===== config.mk =====
export PLATFORM = asap7
export DESIGN_NAME = core_sequencer
export DESIGN_NICKNAME = d
export VERILOG_FILES = /design/src/rtl/core_pkg.sv /design/src/rtl/seq_wait_timer.sv /design/src/rtl/core_sequencer.sv
export SDC_FILE = /design/constraint.sdc
export NUM_CORES = 1
export LEC_CHECK = 0
export ABC_AREA = 1
export BUFFER_PORTS_ARGS = -buffer_cell BUFx4_ASAP7_75t_R
export CAP_MARGIN = 15
export CORE_ASPECT_RATIO = 1.4
export CORE_MARGIN = 2.5
export CORE_UTILIZATION = 50
export CORNER = TC
export DETAILED_ROUTE_END_ITERATION = 16
export HOLD_SLACK_MARGIN = 12.0
export PLACE_DENSITY_LB_ADDON = 0.15
export SETUP_SLACK_MARGIN = 2.0
export SLEW_MARGIN = 10
export SYNTH_ARGS = -nofsm -noshare
export SYNTH_HDL_FRONTEND = slang
export SYNTH_SLANG_ARGS = --single-unit

===== constraint.sdc =====
# times in ps, capacitances in fF
create_clock -name clk -period 220 [get_ports clk]
set_input_delay 44 -clock clk [delete_from_list [all_inputs] [get_ports clk]]
set_output_delay 44 -clock clk [all_outputs]
set_load 3 [all_outputs]

===== src/rtl/core_pkg.sv =====
// Shared definitions for the RV32I multi-cycle control path: sequencer states,
// opcode constants (also used by the main decoder) and opcode classification.
package core_pkg;

    typedef enum logic [2:0] {
        FETCH  = 3'd0,
        DECODE = 3'd1,
        EXEC   = 3'd2,
        MEM    = 3'd3,
        WB     = 3'd4,
        TRAP   = 3'd5
    } state_t;

    typedef enum logic [1:0] {
        CLS_LOAD   = 2'd0,
        CLS_STORE  = 2'd1,
        CLS_BRANCH = 2'd2,
        CLS_OTHER  = 2'd3
    } cls_t;

    localparam logic [6:0] OPC_LOAD   = 7'b0000011;
    localparam logic [6:0] OPC_STORE  = 7'b0100011;
    localparam logic [6:0] OPC_OP     = 7'b0110011;
    localparam logic [6:0] OPC_OP_IMM = 7'b0010011;
    localparam logic [6:0] OPC_BRANCH = 7'b1100011;
    localparam logic [6:0] OPC_LUI    = 7'b0110111;
    localparam logic [6:0] OPC_AUIPC  = 7'b0010111;
    localparam logic [6:0] OPC_JAL    = 7'b1101111;
    localparam logic [6:0] OPC_JALR   = 7'b1100111;

    function automatic logic is_legal(input logic [6:0] opc);
        case (opc)
            OPC_LOAD, OPC_STORE, OPC_OP, OPC_OP_IMM, OPC_BRANCH,
            OPC_LUI, OPC_AUIPC, OPC_JAL, OPC_JALR: return 1'b1;
            default:                               return 1'b0;
        endcase
    endfunction

    function automatic cls_t classify(input logic [6:0] opc);
        case (opc)
            OPC_LOAD:   return CLS_LOAD;
            OPC_STORE:  return CLS_STORE;
            OPC_BRANCH: return CLS_BRANCH;
            default:    return CLS_OTHER;
        endcase
    endfunction

endpackage


===== src/rtl/seq_wait_timer.sv =====
// Memory wait counter: counts unacknowledged request cycles and flags the
// cycle in which the access must be abandoned.
module seq_wait_timer #(
    parameter int MEM_TIMEOUT = 64,
    parameter int CNT_W       = 7
) (
    input  logic             clk,
    input  logic             rst_n,
    input  logic             waiting,
    input  logic             ack,
    output logic             expired,
    output logic [CNT_W-1:0] count
);

    localparam bit             ENABLE = (MEM_TIMEOUT != 0);
    localparam logic [CNT_W-1:0] LAST = CNT_W'(MEM_TIMEOUT - 1);

    // Clearing whenever no request is pending (or it completes) gives a zero
    // count on every entry to FETCH or MEM.
    always_ff @(posedge clk or negedge rst_n) begin
        if (!rst_n) begin
            count <= '0;
        end else if (!waiting || ack) begin
            count <= '0;
        end else begin
            count <= count + 1'b1;
        end
    end

    assign expired = ENABLE && waiting && !ack && (count == LAST);

endmodule


===== src/rtl/core_sequencer.sv =====
// Multi-cycle control FSM for the RV32I core: sequences FETCH/DECODE/EXEC/MEM/WB
// and drives the shared memory port, IR/PC load strobes and register write.
module core_sequencer
    import core_pkg::*;
#(
    parameter int MEM_TIMEOUT = 64,
    parameter int CNT_W       = 7
) (
    input  logic       clk,
    input  logic       rst_n,
    input  logic [6:0] opcode,
    input  logic       mem_ack,
    output logic       mem_req,
    output logic       mem_we,
    output logic       mem_ifetch,
    output logic       ir_load,
    output logic       pc_load,
    output logic       reg_w_en,
    output logic       instret,
    output logic       trap,
    output state_t     state_dbg
);

    state_t           state_q, state_d;
    cls_t             cls_q, cls_d;
    logic             waiting;
    logic             timeout;
    logic [CNT_W-1:0] wait_count;

    // Derived from state only, so the timer never sees a path through opcode.
    assign waiting = (state_q == FETCH) || (state_q == MEM);

    seq_wait_timer #(
        .MEM_TIMEOUT (MEM_TIMEOUT),
        .CNT_W       (CNT_W)
    ) u_wait_timer (
        .clk     (clk),
        .rst_n   (rst_n),
        .waiting (waiting),
        .ack     (mem_ack),
        .expired (timeout),
        .count   (wait_count)
    );

    always_ff @(posedge clk or negedge rst_n) begin
        if (!rst_n) begin
            state_q <= FETCH;
            cls_q   <= CLS_OTHER;
        end else begin
            state_q <= state_d;
            cls_q   <= cls_d;
        end
    end

    always_comb begin
        state_d    = state_q;
        cls_d      = cls_q;
        mem_req    = 1'b0;
        mem_we     = 1'b0;
        mem_ifetch = 1'b0;
        ir_load    = 1'b0;
        pc_load    = 1'b0;
        reg_w_en   = 1'b0;
        instret    = 1'b0;
        trap       = 1'b0;
        case (state_q)
            FETCH: begin
                mem_req    = 1'b1;
                mem_ifetch = 1'b1;
                if (mem_ack) begin
                    ir_load = 1'b1;
                    state_d = DECODE;
                end else if (timeout) begin
                    state_d = TRAP;
                end
            end
            DECODE: begin
                if (is_legal(opcode)) begin
                    cls_d   = classify(opcode);
                    state_d = EXEC;
                end else begin
                    state_d = TRAP;
                end
            end
            EXEC: begin
                case (cls_q)
                    CLS_LOAD, CLS_STORE: state_d = MEM;
                    CLS_BRANCH: begin
                        pc_load = 1'b1;
                        instret = 1'b1;
                        state_d = FETCH;
                    end
                    default: state_d = WB;
                endcase
            end
            MEM: begin
                mem_req = 1'b1;
                mem_we  = (cls_q == CLS_STORE);
                if (mem_ack) begin
                    if (cls_q == CLS_STORE) begin
                        pc_load = 1'b1;
                        instret = 1'b1;
                        state_d = FETCH;
                    end else begin
                        state_d = WB;
                    end
                end else if (timeout) begin
                    state_d = TRAP;
                end
            end
            WB: begin
                reg_w_en = 1'b1;
                pc_load  = 1'b1;
                instret  = 1'b1;
                state_d  = FETCH;
            end
            TRAP: begin
                trap = 1'b1;
            end
            default: state_d = TRAP;
        endcase
        // Reset parks the FSM in FETCH; keep the port quiet until it is released.
        if (!rst_n) begin
            mem_req    = 1'b0;
            mem_we     = 1'b0;
            mem_ifetch = 1'b0;
            ir_load    = 1'b0;
            pc_load    = 1'b0;
            reg_w_en   = 1'b0;
            instret    = 1'b0;
            trap       = 1'b0;
        end
    end

    assign state_dbg = state_q;

endmodule

===== asap7_excerpts/config.mk =====
# Excerpt of asap7/config.mk
# The design's config.mk overrides what is set with ?=.
export DONT_USE_CELLS          = *x1p*_ASAP7* *xp*_ASAP7*
export DONT_USE_CELLS          += SDF* ICG*
export IO_PLACER_H             ?= M4
export IO_PLACER_V             ?= M5
export PLACE_DENSITY ?= 0.60
export MIN_ROUTING_LAYER       ?= M2
export MIN_CLK_ROUTING_LAYER   ?= M4
export MAX_ROUTING_LAYER       ?= M7

===== asap7_excerpts/tech.lef =====
# Excerpt of asap7/lef/asap7_tech_1x_201209.lef
LAYER M1
  TYPE ROUTING ;
  DIRECTION VERTICAL ;
  PITCH 0.036 ;
  WIDTH 0.018 ;
END M1
LAYER M2
  TYPE ROUTING ;
  DIRECTION HORIZONTAL ;
  WIDTH 0.018 ;
  PITCH 0.045 0.036 ;
END M2
LAYER M3
  TYPE ROUTING ;
  DIRECTION VERTICAL ;
  PITCH 0.036 ;
  WIDTH 0.018 ;
END M3
LAYER M4
  TYPE ROUTING ;
  DIRECTION HORIZONTAL ;
  PITCH 0.048 ;
  WIDTH 0.024 ;
END M4
LAYER M5
  TYPE ROUTING ;
  DIRECTION VERTICAL ;
  PITCH 0.048 ;
  WIDTH 0.024 ;
END M5
LAYER M6
  TYPE ROUTING ;
  DIRECTION HORIZONTAL ;
  PITCH 0.064 ;
  WIDTH 0.032 ;
END M6
LAYER M7
  TYPE ROUTING ;
  DIRECTION VERTICAL ;
  PITCH 0.064 ;
  WIDTH 0.032 ;
  TYPE ROUTING ;
  DIRECTION VERTICAL ;
END M7
# Excerpt of asap7/lef/asap7sc7p5t_28_R_1x_220121a.lef
SITE asap7sc7p5t
  CLASS CORE ;
  SIZE 0.054 BY 0.270 ;
END asap7sc7p5t

===== asap7_excerpts/setRC.tcl =====
# Excerpt of asap7/setRC.tcl
# kohm/um and fF/um, for estimates until the routed wires are extracted.
set_layer_rc -layer M2 -resistance 4.62311E-02 -capacitance 1.84542E-01
set_layer_rc -layer M3 -resistance 3.63251E-02 -capacitance 1.53955E-01
set_layer_rc -layer M4 -resistance 2.03083E-02 -capacitance 1.89434E-01
set_layer_rc -layer M5 -resistance 1.93005E-02 -capacitance 1.71593E-01
set_layer_rc -layer M6 -resistance 1.18619E-02 -capacitance 1.76146E-01
set_layer_rc -layer M7 -resistance 1.25311E-02 -capacitance 1.47030E-01
set_wire_rc -signal -resistance 3.23151E-02 -capacitance 1.73323E-01
set_wire_rc -clock -resistance 5.13971E-02 -capacitance 1.44549E-01

===== asap7_excerpts/cells.lib =====
/* Parts of the Liberty data used for synthesis and timing (excerpt, values as in the source).
   Cells: for some kinds of gate, the type with the most instances after synthesis of run 1. Some
   cells of the worst setup path after layout of run 1 are included. Delay tables are given for some
   arcs of that path. The other tables are samples, cut to their first index points. All files have
   the units and conditions of the first. Everything else is left out. */
/* asap7/lib/NLDM/asap7sc7p5t_AO_RVT_TT_nldm_211120.lib.gz */
library (asap7sc7p5t_AO_RVT_TT_nldm_211120) {
  delay_model : table_lookup;
  capacitive_load_unit (1,ff);
  leakage_power_unit : "1pW";
  time_unit : "1ps";
  voltage_unit : "1V";
  nom_temperature : 25;
  nom_voltage : 0.7;
  operating_conditions (PVT_0P7V_25C) {
    process : 1;
    temperature : 25;
    voltage : 0.7;
  }
  lu_table_template (delay_template_7x7_x1) {
    variable_1 : input_net_transition;
    variable_2 : total_output_net_capacitance;
  }
  cell (AOI21x1_ASAP7_75t_R) {
    area : 0.11664;
    pin (Y) {
      direction : output;
      function : "(!A1 * !B) + (!A2 * !B)";
      max_capacitance : 23.04;
      timing () {
        related_pin : "A2";
        timing_sense : negative_unate;
        timing_type : combinational;
        cell_rise (delay_template_7x7_x1) {
          index_1 ("5, 10, 20, 40, 80, 160, 320");
          index_2 ("0.36, 0.72, 1.44, 2.88, 5.76, 11.52, 23.04");
          values ( \
            "8.81627, 10.2534, 13.0825, 18.6841, 29.846, 52.1161, 96.6249", \
            "10.205, 11.6247, 14.4887, 20.0967, 31.2791, 53.5571, 98.0454", \
            "12.4691, 14.1163, 17.1697, 22.8172, 33.9947, 56.2696, 100.784", \
            "15.6743, 17.6764, 21.3561, 27.8388, 39.3208, 61.6117, 106.311", \
            "20.0445, 22.7222, 27.3163, 35.4464, 48.9634, 72.4076, 117.14", \
            "26.1347, 29.6034, 35.6474, 46.218, 63.007, 91.2883, 138.723", \
            "35.3782, 39.8761, 47.9934, 61.3944, 83.2175, 118.549, 175.997" \
          );
        }
      }
    }
    pin (A1) {
      direction : input;
      capacitance : 1.11252;
      rise_capacitance : 1.09883;
      fall_capacitance : 1.11252;
    }
    pin (A2) {
      direction : input;
      capacitance : 0.963289;
      rise_capacitance : 0.963289;
      fall_capacitance : 0.962465;
    }
    pin (B) {
      direction : input;
      capacitance : 1.13437;
      rise_capacitance : 1.13437;
      fall_capacitance : 1.1324;
    }
  }
}
/* asap7/lib/NLDM/asap7sc7p5t_INVBUF_RVT_TT_nldm_220122.lib.gz */
library (asap7sc7p5t_INVBUF_RVT_TT_nldm_211120) {
  cell (INVx1_ASAP7_75t_R) {
    area : 0.04374;
    leakage_power () {
      value : 51.1588;
    }
    pin (Y) {
      direction : output;
      function : "!A";
      max_capacitance : 46.08;
    }
    pin (A) {
      direction : input;
      capacitance : 0.619928;
      rise_capacitance : 0.619928;
      fall_capacitance : 0.619647;
    }
  }
}
/* asap7/lib/NLDM/asap7sc7p5t_SEQ_RVT_TT_nldm_220123.lib */
library (asap7sc7p5t_SEQ_RVT_TT_nldm_220123) {
  lu_table_template (delay_template_7x7) {
    variable_1 : input_net_transition;
    variable_2 : total_output_net_capacitance;
  }
  power_lut_template (passive_power_template_7x1) {
    variable_1 : input_transition_time;
  }
  cell (DFFASRHQNx1_ASAP7_75t_R) {
    area : 0.37908;
    leakage_power () {
      value : 288.555;
    }
    pin (QN) {
      direction : output;
      function : "IQN";
      max_capacitance : 46.08;
      timing () {
        related_pin : "CLK";
        timing_sense : non_unate;
        timing_type : rising_edge;
        cell_rise (delay_template_7x7) {
          index_1 ("5, 10, 20, 40, 80, 160, 320");
          index_2 ("0.72, 1.44, 2.88, 5.76, 11.52, 23.04, 46.08");
          values ( \
            "51.286, 56.4726, 65.0016, 79.1087, 103.387, 149.391, 240.437", \
            "53.0107, 58.1956, 66.7304, 80.8384, 105.117, 151.12, 242.151", \
            "56.3661, 61.5683, 70.0939, 84.197, 108.496, 154.343, 245.679", \
            "61.9452, 67.1315, 75.668, 89.7751, 114.05, 160.054, 251.087", \
            "69.8395, 75.034, 83.5705, 97.6775, 121.97, 167.944, 259.157", \
            "80.5917, 85.7686, 94.3048, 108.414, 132.658, 178.637, 269.669", \
            "94.6007, 99.7828, 108.309, 122.414, 146.703, 192.672, 283.54" \
          );
        }
      }
    }
    pin (CLK) {
      direction : input;
      capacitance : 0.462899;
      rise_capacitance : 0.462899;
      fall_capacitance : 0.461096;
      internal_power () {
        when : "(!D * !RESETN * !SETN * !QN)";
        rise_power (passive_power_template_7x1) {
          index_1 ("5, 10");
          values ( \
            "0.267014, 0.264108" \
          );
        }
      }
    }
    pin (D) {
      direction : input;
      capacitance : 0.561679;
      rise_capacitance : 0.561679;
      fall_capacitance : 0.558755;
    }
    pin (RESETN) {
      direction : input;
      capacitance : 0.73979;
      rise_capacitance : 0.73979;
      fall_capacitance : 0.737324;
    }
    pin (SETN) {
      direction : input;
      capacitance : 1.07945;
      rise_capacitance : 1.07724;
      fall_capacitance : 1.07945;
    }
    ff (IQN,IQNN) {
      clear : "!SETN";
      clocked_on : "CLK";
      next_state : "!D";
      preset : "!RESETN";
    }
  }
}
/* asap7/lib/NLDM/asap7sc7p5t_SIMPLE_RVT_TT_nldm_211120.lib.gz */
library (asap7sc7p5t_SIMPLE_RVT_TT_nldm_211120) {
  power_lut_template (power_template_7x7_x1) {
    variable_1 : input_transition_time;
    variable_2 : total_output_net_capacitance;
  }
  cell (NAND2x1_ASAP7_75t_R) {
    area : 0.08748;
    leakage_power () {
      value : 91.2355;
    }
    pin (Y) {
      direction : output;
      function : "(!A) + (!B)";
      max_capacitance : 46.08;
      internal_power () {
        related_pin : "B";
        rise_power (power_template_7x7_x1) {
          index_1 ("5, 10, 20");
          index_2 ("0.72, 1.44");
          values ( \
            "0.193895, 0.201608", \
            "0.186267, 0.19231", \
            "0.178721, 0.183319" \
          );
        }
      }
    }
    pin (A) {
      direction : input;
      capacitance : 0.990183;
      rise_capacitance : 0.990183;
      fall_capacitance : 0.953971;
    }
    pin (B) {
      direction : input;
      capacitance : 0.990331;
      rise_capacitance : 0.988843;
      fall_capacitance : 0.990331;
    }
  }
}

# [The excerpt's cells in the synthesized netlist of run 1]
[synth_cells_by_type] cell_type="NAND2x1" n=21 area_um2=1.837
[synth_cells_by_type] cell_type="INVx1" n=17 area_um2=0.744
[synth_cells_by_type] cell_type="DFFASRHQNx1" n=12 area_um2=4.549
[synth_cells_by_type] cell_type="AOI21x1" n=8 area_um2=0.933
[synth_cells_by_type] cell_type="types not in the excerpt (27)" n=60 area_um2=6.721
[synth_cells_by_type] cell_type="total" n=118 area_um2=14.784

# [Slew, load and delay along the final worst setup path of run 1]
# With extracted wires. A load is pins plus wire; the timer also models wire resistance, so a delay can differ from the table's value at that load.
[layout_path_start] path_kind="reg-to-output" launch_clock_arrival_ps=42.9
[layout_path_arcs] cell_type="DFFASRHQNx1" arc="CLK to QN" edge_in_out="rise to rise" input_wire_delay_ps=0.0 in_slew_ps=24.1 fanout=1 load_cap_fF=1.35 arc_delay_ps=62.0
[layout_path_arcs] cell_type="BUFx6f" arc="A to Y" edge_in_out="rise to rise" input_wire_delay_ps=0.1 in_slew_ps=25.2 fanout=2 load_cap_fF=6.17 arc_delay_ps=23.5
[layout_path_arcs] cell_type="INVx8" arc="A to Y" edge_in_out="rise to fall" input_wire_delay_ps=0.7 in_slew_ps=14.1 fanout=4 load_cap_fF=5.46 arc_delay_ps=8.2
[layout_path_arcs] cell_type="OR3x1" arc="B to Y" edge_in_out="fall to fall" input_wire_delay_ps=0.3 in_slew_ps=9.0 fanout=2 load_cap_fF=2.12 arc_delay_ps=34.6
[layout_path_arcs] cell_type="OA21x2" arc="A1 to Y" edge_in_out="fall to fall" input_wire_delay_ps=0.3 in_slew_ps=22.0 fanout=1 load_cap_fF=1.01 arc_delay_ps=27.0
[layout_path_arcs] cell_type="AOI21x1" arc="A2 to Y" edge_in_out="fall to rise" input_wire_delay_ps=0.1 in_slew_ps=9.8 fanout=2 load_cap_fF=2.71 arc_delay_ps=19.3
[layout_path_arcs] cell_type="BUFx6f" arc="A to Y" edge_in_out="rise to rise" input_wire_delay_ps=0.2 in_slew_ps=30.8 fanout=1 load_cap_fF=3.61 arc_delay_ps=22.8
[layout_path_end] arrival_ps=242.7 t_required_ps=176.0 slack_ps=-66.7

==> results.yml, run 1 <==
job:
  drv_cap: 0
floorplanning:
  die_y_um: 11.4
  design.die.area_sq_um: 110
  core_sq_um: 28.2
  start_util_pct: 52.5
  die_x_um: 9.60
  core.rowCount: 23
  ios: 21
logic_synthesis:
  synth_warnings: 1
  yosysUniqueCellTypes: 31
  ys_ff_latch: 12
  synth_area_sq_um: 14.8
  synthCells: 118
  syn_avg_cell_area_sq_um: 0.125
  ys_seq_area_share_pct: 30.8
sta:
  fmax_mhz: 3490
  worstMarginPinSlew_ps: 55.3
  setup_slack_ps: -66.7
  period_share_pct: 130
  setup_viol: 23
  period_needed_ps: 287
  fin_skew_ps: 2.65
  grt_setup_unrepaired: "true"
  finalHoldViolCount: 0
  drv_slew: 0
  timing.slew.headroom_pct: 82.7
power:
  power.switching_uw: 36.8
  power_frac_seq_pct: 34.6
  finalPower_uw: 114
  p_sw_share_pct: 32.2
  max-vdd-ir-drop_v: 0.00341
  pwr-share-comb_pct: 19.4
  leakage_nw: 29.2
  intPower_uw: 77.5
  powerDensity_nw_per_um2: 4780
  power_frac_clock_pct: 46.0
grt:
  grt-ovfl-total: 0
  grt_max_degree: 8
  grt_pass1_wl_um: 632
  grt_pass1_vias: 1343
  track_usage_pct: 4.58
layout:
  fin_cells: 235
  ff_latch_area_sq_um: 4.55
  syn_to_final_growth_pct: 61.9
  final_nets: 200
  fill_cells: 122
  multi_input_area_sq_um: 8.89
  diodes: 0
  final_cell_mix: "30 x BUFx6f, 21 x NAND2x1, 18 x BUFx3"
  final_cell_area_sq_um: 23.9
  final_common_cell: "BUFx6f"
  drive_above_1_share_pct: 46.6
cts:
  numClockSinks: 12
  cts_tree: "built"
  clock_latency_ps: 43
  cts_buffers: 3
  cts.reportedPaths.clkPinSlew_ps: 24
  cts_buffer_depth: 2
  root_buffer: "BUFx2"
  cts-htree-levels: 1
drt:
  wl_um: 403
  wl_per_cell_um: 1.71
  vias: 1248
  drt_first_pass_iters: 4
  drc: 0
  ant_nets: 0
  drtIter0Drc: 7
  viasPerCell: 5.31
place:
  place_ws_ps: -15.8
  placed_cell_area_sq_um: 20.8
  finalWeightedCongestion: 0.509
  dp.cells: 216
  hpwlAfterDp_um: 284
  portBuffers: 20
worst_setup_path:
  worstPathArrival_ps: 243
  worst-setup-path-type: "reg2out"
  critPathRequiredTime_ps: 176
  crit_path_end_kind: "output port"
  cp_max_fo: 4
  startpoint_type: "register"
  reg2reg_depth: 10
status:
  status: "finished, violations left"
  violations: "setup timing"
min_path:
  hold_class: "in2async"
cell families (layout without fill, tap and decap cells):
kind of cell    after synthesis  in the layout  share of synthesized area [%]
simple gates                 58             58                           41.7
other cells                   1             12                          0.296
buf+inv                      24             84                           9.66
flops                        12             12                           30.8
xor+xnor                      1              1                           1.08
compound gates               22             22                           16.5
timing repair:
| item | CTS | global route |
|---|---|---|
| cloned | 0 | 0 |
| pin swaps | 14 | 13 |
| hold endpoints to repair | 5 | 0 |
| endpoints found under the setup margin | 13 | 23 |
| setup buffers | 9 | 6 |
| hold buffers | 1 | 0 |
| gates resized for setup | 38 | 12 |
worst paths after layout:
check                                       from                    end  slack [ps]
setup reg to reg                    state_dbg[0]           state_dbg[2]         -30
setup / recovery                    state_dbg[0]                instret         -67
min in group clk                         mem_ack  u_wait_timer.count[4]          56
hold / removal                             rst_n  u_wait_timer.count[6]          18
max in group asynchronous                  rst_n               cls_q[1]         169
hold reg to reg            u_wait_timer.count[2]  u_wait_timer.count[2]          73
final cells by class:
cell class	count	share of cell area, %
Clock buffer	4	1.64
Inverter	22	5.42
Multi-Input combinational cell	81	37.1
Sequential cell	12	19.0
Tap cell	46	5.60
Tie cell	12	2.19
Timing Repair Buffer	58	29.0
through the flow:
step | hold WS (ps) | setup TNS (ps) | utilization [%]
2_1_floorplan | 17.3 | -132 | -
3_3_place_gp | 46.8 | -40.3 | 74.0
3_5_place_dp | 47.3 | -49.7 | 74.0
4_1_cts | 17.7 | -615 | 82.0
5_1_grt | 16.2 | -908 | 85.0
6_report | 17.6 | -757 | 85.0
worst max-delay path: stages (launching register included):
cell and delay [ps]:
DFFASRHQNx1 62, BUFx6f 24, INVx8 8, OR3x1 35
OA21x2 27, AOI21x1 19, BUFx6f 23
registers in the layout (all words and copies together) (netlist names):
signal,count
state_dbg,3
u_wait_timer.count,7
cls_q,2
power by group through the flow:
| stage | clock network (mW) | registers [mW] | logic (mW) |
|---|---|---|---|
| final | 0.0526 | 0.0396 | 0.0222 |
| after CTS | 0.0519 | 0.0396 | 0.0217 |
| after global placement | 0 | 0.0408 | 0.0207 |
| after global routing | 0.0553 | 0.0396 | 0.0232 |
| after detailed placement | 0 | 0.0408 | 0.0211 |
| after floorplan | 0 | 0.0411 | 0.00972 |
Yosys cell counts:
| master | instances | area [sq um] |
|---|---|---|
| NAND2x1 | 21 | 1.84 |
| INVx1 | 17 | 0.744 |
| DFFASRHQNx1 | 12 | 4.55 |
| NOR2x1 | 10 | 0.875 |
| AOI21x1 | 8 | 0.933 |
| OAI21x1 | 7 | 0.816 |
| AND3x1 | 5 | 0.437 |
| AND2x2 | 4 | 0.350 |
| OA21x2 | 4 | 0.408 |
| NAND3x1 | 3 | 0.481 |
| OR3x1 | 3 | 0.262 |
| AO21x1 | 2 | 0.175 |
| INVx2 | 2 | 0.117 |
| NAND3x2 | 2 | 0.583 |
| NOR3x1 | 2 | 0.321 |
| AND3x4 | 1 | 0.204 |
| AND4x1 | 1 | 0.102 |
| AND4x2 | 1 | 0.117 |
| AO21x2 | 1 | 0.102 |
| BUFx2 | 1 | 0.0729 |
| BUFx6f | 1 | 0.146 |
| INVx4 | 1 | 0.0875 |
| INVx6 | 1 | 0.117 |
| INVx8 | 1 | 0.146 |
| NAND2x2 | 1 | 0.146 |
| NOR2x2 | 1 | 0.146 |
| OR2x2 | 1 | 0.0875 |
| OR4x1 | 1 | 0.102 |
| OR4x2 | 1 | 0.117 |
| TIEHIx1 | 1 | 0.0437 |
| XNOR2x2 | 1 | 0.160 |
metal layers:
metal,up-vias,wire length [um],global-route usage (%)
M1,502,-,-
M2,664,109,6.72
M3,62,252,11.7
M4,20,30,1.85
M5,0,11,1.33
M6,0,0,0
M7,-,0,0
No activity file was read; power rests on OpenSTA's default activity.
==> run 2, diff against run 1 <==
--- a/config.mk
+++ b/config.mk
@@ -15,6 +15,8 @@
 export DETAILED_ROUTE_END_ITERATION = 16
 export HOLD_SLACK_MARGIN = 12.0
 export PLACE_DENSITY_LB_ADDON = 0.15
+export RECOVER_POWER = 100
+export REMOVE_ABC_BUFFERS = 1
 export SETUP_SLACK_MARGIN = 2.0
 export SLEW_MARGIN = 10
 export SYNTH_ARGS = -nofsm -noshare
==> results.yml, run 2 (same netlist as run 1, synthesis figures left out) <==
worst_setup_path:
  worst-path-buf-inv: 2
  reg2reg_to: "u_wait_timer.count[2]"
  critPathRequiredTime_ps: 176
  cp.depth: 5
  r2r_start: "state_dbg[2]"
  worst-setup-path-type: "reg2out"
  r2r_setup_slack_ps: -24
  cp_slowest_cell: "DFFASRHQNx1"
  reg2reg_depth: 7
  startpoint_type: "register"
  critical_path.max_stage_delay_ps: 71
  worstPathArrival_ps: 239
  cp_common_cell: "BUFx6f"
  cp_max_fo: 5
  crit_family: "flip-flops"
  crit_chain: "BUFx6f, OR3x1, OA21x2, AOI21x1, BUFx6f"
  worstSetupStartpoint: "state_dbg[2]"
  crit_path_end_kind: "output port"
cts:
  root_buffer: "BUFx2"
  cts_buffer_depth: 2
  cts.reportedPaths.clkPinSlew_ps: 26
  cts-htree-levels: 1
  numClockSinks: 12
  cts_tree: "built"
  clock_latency_ps: 42
  cts_buffers: 3
drt:
  wl_um: 324
  drc: 0
  wl_per_cell_um: 1.40
  viasPerCell: 5.22
  drt_first_pass_iters: 4
  ant_nets: 0
  drtIter0Drc: 8
  vias: 1206
layout:
  final_cell_mix: "23 x BUFx6f, 21 x NAND2x1, 19 x BUFx3"
  final_common_cell: "BUFx6f"
  fin_cells: 231
  drive_above_1_share_pct: 44.9
  largest_register_ffs: 7
  top_register: "u_wait_timer.count"
  diodes: 0
  syn_to_final_growth_pct: 56.4
  final_nets: 196
  fin_util_pct: 82.1
grt:
  grt-ovfl-total: 0
  track_usage_pct: 3.75
  grt_max_degree: 8
  grt_pass1_wl_um: 537
  grt_pass1_vias: 1217
sta:
  drv_slew: 0
  period_share_pct: 128
  fin_skew_ps: 4.10
  worstMarginPinSlew_ps: 51.7
  finalHoldViolCount: 0
  timing.slew.headroom_pct: 83.8
  setup_slack_ps: -62.7
  fin_tns_setup_ps: -613
  setup_viol: 21
  grt_setup_unrepaired: "true"
  period_needed_ps: 283
  fmax_mhz: 3540
  hold_ws_ps: 20.4
place:
  portBuffers: 20
  hpwlAfterDp_um: 267
  dp.cells: 216
  place_ws_ps: -15.7
  finalWeightedCongestion: 0.513
job:
  drv_cap: 0
min_path:
  hold_class: "in2async"
status:
  status: "finished, violations left"
  violations: "setup timing"
power:
  leakage_nw: 26.6
  powerDensity_nw_per_um2: 4850
  max-vdd-ir-drop_v: 0.00244
floorplanning:
  ios: 21
  core.rowCount: 23
  start_util_pct: 52.5
  die_y_um: 11.4
  die_x_um: 9.60
  core_sq_um: 28.2
  design.die.area_sq_um: 110
run 2: worst max-delay path by stage:
stage | slack, ps | end
floorplan | -37 | instret
global placement | -13 | pc_load
detailed placement | -16 | instret
CTS | -61 | instret
global route | -70 | pc_load
finish | -63 | pc_load
run 2: routing by layer:
layer  routed length, um  global-route usage, %  up-vias
M1                     -                      -      494
M2                   103                   6.54      643
M3                   183                   8.65       55
M4                    29                   1.89       14
M5                     7                  0.829        0
M6                     0                      0        0
M7                     0                      0        -
run 2: repair_timing:
item,4_1_cts,5_1_grt
endpoints found under the setup margin,18,22
cloned,0,0
hold endpoints to repair,5,0
pin swaps,14,11
resized for setup,32,10
setup buffers,10,2
hold buffers,1,0
run 2: cell type report:
type	instances	area [sq um]
multi-input combinational	81	8.88
timing repair buffer	54	6.18
fill	131	5.04
sequential	12	4.55
tap	46	1.34
inverter	22	1.25
tie	12	0.525
clock buffer	4	0.394
run 2: power breakdown:
part	switching (mW)	internal [mW]	total [mW]	leakage, nW
logic	0.0122	0.00911	0.0214	24.4
registers	0.000444	0.0391	0.0396	1.83
clock network	0.0222	0.0291	0.0513	0.443
total	0.0349	0.0773	0.112	26.6
run 2: stage by stage:
step	power (mW)	instance area [sq um]
after floorplan	0.0508	15.0
after global placement	0.0615	20.6
after detailed placement	0.0618	20.6
after CTS	0.113	22.8
after global routing	0.116	23.1
final	0.112	23.1
==> run 3, diff against run 2 <==
--- a/config.mk
+++ b/config.mk
@@ -14,7 +14,7 @@
 export CORNER = TC
 export DETAILED_ROUTE_END_ITERATION = 16
 export HOLD_SLACK_MARGIN = 12.0
-export PLACE_DENSITY_LB_ADDON = 0.15
+export PLACE_DENSITY = 0.77
 export RECOVER_POWER = 100
 export REMOVE_ABC_BUFFERS = 1
 export SETUP_SLACK_MARGIN = 2.0
@@ -22,3 +22,4 @@
 export SYNTH_ARGS = -nofsm -noshare
 export SYNTH_HDL_FRONTEND = slang
 export SYNTH_SLANG_ARGS = --single-unit
+export TNS_END_PERCENT = 5
==> results.yml, run 3 (same netlist as run 1, synthesis figures left out) <==
status:
  status: "finished, violations left"
  violations: "setup timing"
drt:
  vias: 1110
  wl_m2_um: 115
  drc: 0
  viasPerCell: 5.02
  wl_per_cell_um: 1.41
  dr_wl_m3_um: 164
  wl_um: 312
  drt_first_pass_iters: 2
  wl_m4_um: 25
  ant_nets: 0
  drtIter0Drc: 5
  routed.top_layer: "M5"
sta:
  timing.slew.headroom_pct: 83.6
  setup_slack_ps: -61.3
  fin_skew_ps: 2.90
  fmax_mhz: 3550
  period_needed_ps: 281
  finalHoldViolCount: 0
  worstMarginPinSlew_ps: 52.3
  grt_setup_unrepaired: "true"
  setup_viol: 18
  period_share_pct: 128
  drv_slew: 0
floorplanning:
  die_y_um: 11.4
  core_sq_um: 28.2
  design.die.area_sq_um: 110
  ios: 21
  core.rowCount: 23
  start_util_pct: 52.5
  die_x_um: 9.60
layout:
  drive_above_1_share_pct: 40.6
  fin_cells: 221
  final_cell_area_sq_um: 21.6
  syn_to_final_growth_pct: 46.3
  largest_register_ffs: 7
  final_nets: 186
  final_common_cell: "NAND2x1"
  final_cell_mix: "21 x NAND2x1, 17 x INVx1, 15 x BUFx3"
  top_register: "u_wait_timer.count"
  diodes: 0
cts:
  cts_tree: "built"
  cts_buffers: 3
  root_buffer: "BUFx2"
  cts-htree-levels: 1
  cts.reportedPaths.clkPinSlew_ps: 23
  numClockSinks: 12
  clock_latency_ps: 41
  cts_buffer_depth: 2
place:
  hpwlAfterDp_um: 277
  finalWeightedCongestion: 0.477
  placed_cell_area_sq_um: 20.3
  place_ws_ps: -14.7
  portBuffers: 20
  dp.cells: 212
job:
  drv_cap: 0
min_path:
  hold_class: "in2async"
worst_setup_path:
  worstPathArrival_ps: 237
  critPathRequiredTime_ps: 176
  cp_max_fo: 4
  reg2reg_depth: 7
  worst-setup-path-type: "reg2out"
  startpoint_type: "register"
  crit_path_end_kind: "output port"
grt:
  track_usage_pct: 3.54
  grt_max_degree: 8
  grt_pass1_wl_um: 510
  grt-ovfl-total: 0
  grt_pass1_vias: 1155
power:
  leakage_nw: 22.5
  powerDensity_nw_per_um2: 5140
  max-vdd-ir-drop_v: 0.00282
run 3: cell count changes in the layout (fill, tap and decap cells not counted), sizes merged:
| cell | delta |
|---|---|
| BUF | -10 |
run 3: layout make-up:
class | instances | area, sq um
multi-input combinational | 81 | 8.76
fill | 144 | 6.55
timing repair buffer | 44 | 4.80
sequential | 12 | 4.55
tap | 46 | 1.34
inverter | 22 | 1.25
tie | 12 | 0.525
clock buffer | 4 | 0.394
run 3: per-layer routing:
layer | vias up | GRT usage [%]
M7 | - | 0
M6 | 0 | 0
M5 | 0 | 0.938
M4 | 6 | 1.70
M3 | 38 | 7.71
M2 | 592 | 6.71
M1 | 474 | -
run 3: repair_timing:
action                                 in CTS  in global routing
setup buffers                               3                  1
hold buffers                                1                  0
gates resized for setup                    14                  6
setup endpoints to repair                  18                 21
endpoints found under the hold margin       5                  0
pin swaps                                   4                  6
run 3: power by group:
group          leakage, nW  switching (mW)  internal (mW)  total, mW
logic                 20.3          0.0122        0.00893     0.0211
clock network        0.443          0.0212         0.0291     0.0503
registers             1.83        0.000523         0.0391     0.0397
total                 22.5          0.0340         0.0771      0.111
run 3: final timing paths:
| kind | slack (ps) | from | to |
|---|---|---|---|
| max | -61 | state_dbg[1] | pc_load |
| min | 21 | rst_n | state_dbg[0] |
| max reg2reg | -17 | state_dbg[0] | u_wait_timer.count[1] |
| min reg2reg | 71 | u_wait_timer.count[0] | u_wait_timer.count[1] |
| max in group asynchronous | 169 | rst_n | cls_q[1] |
| min in group clk | 47 | mem_ack | u_wait_timer.count[4] |
run 3: worst max-delay path: stages (launching register included):
cell         delay (ps)
DFFASRHQNx1          63
BUFx6f               26
INVx6                10
NAND3x2              12
OR4x2                42
AOI21x1              20
BUFx6f               22
run 3: metrics by stage:
step	setup TNS, ps	total power, mW	hold slack, ps	util (%)
5_1_grt	-625	0.115	18.2	76.8
6_report	-484	0.111	20.5	76.8
4_1_cts	-473	0.112	17.5	76.0
3_3_place_gp	-69.5	0.0612	46.6	72.2
3_5_place_dp	-114	0.0616	46.9	72.2
2_1_floorplan	-173	0.0508	17.3	-
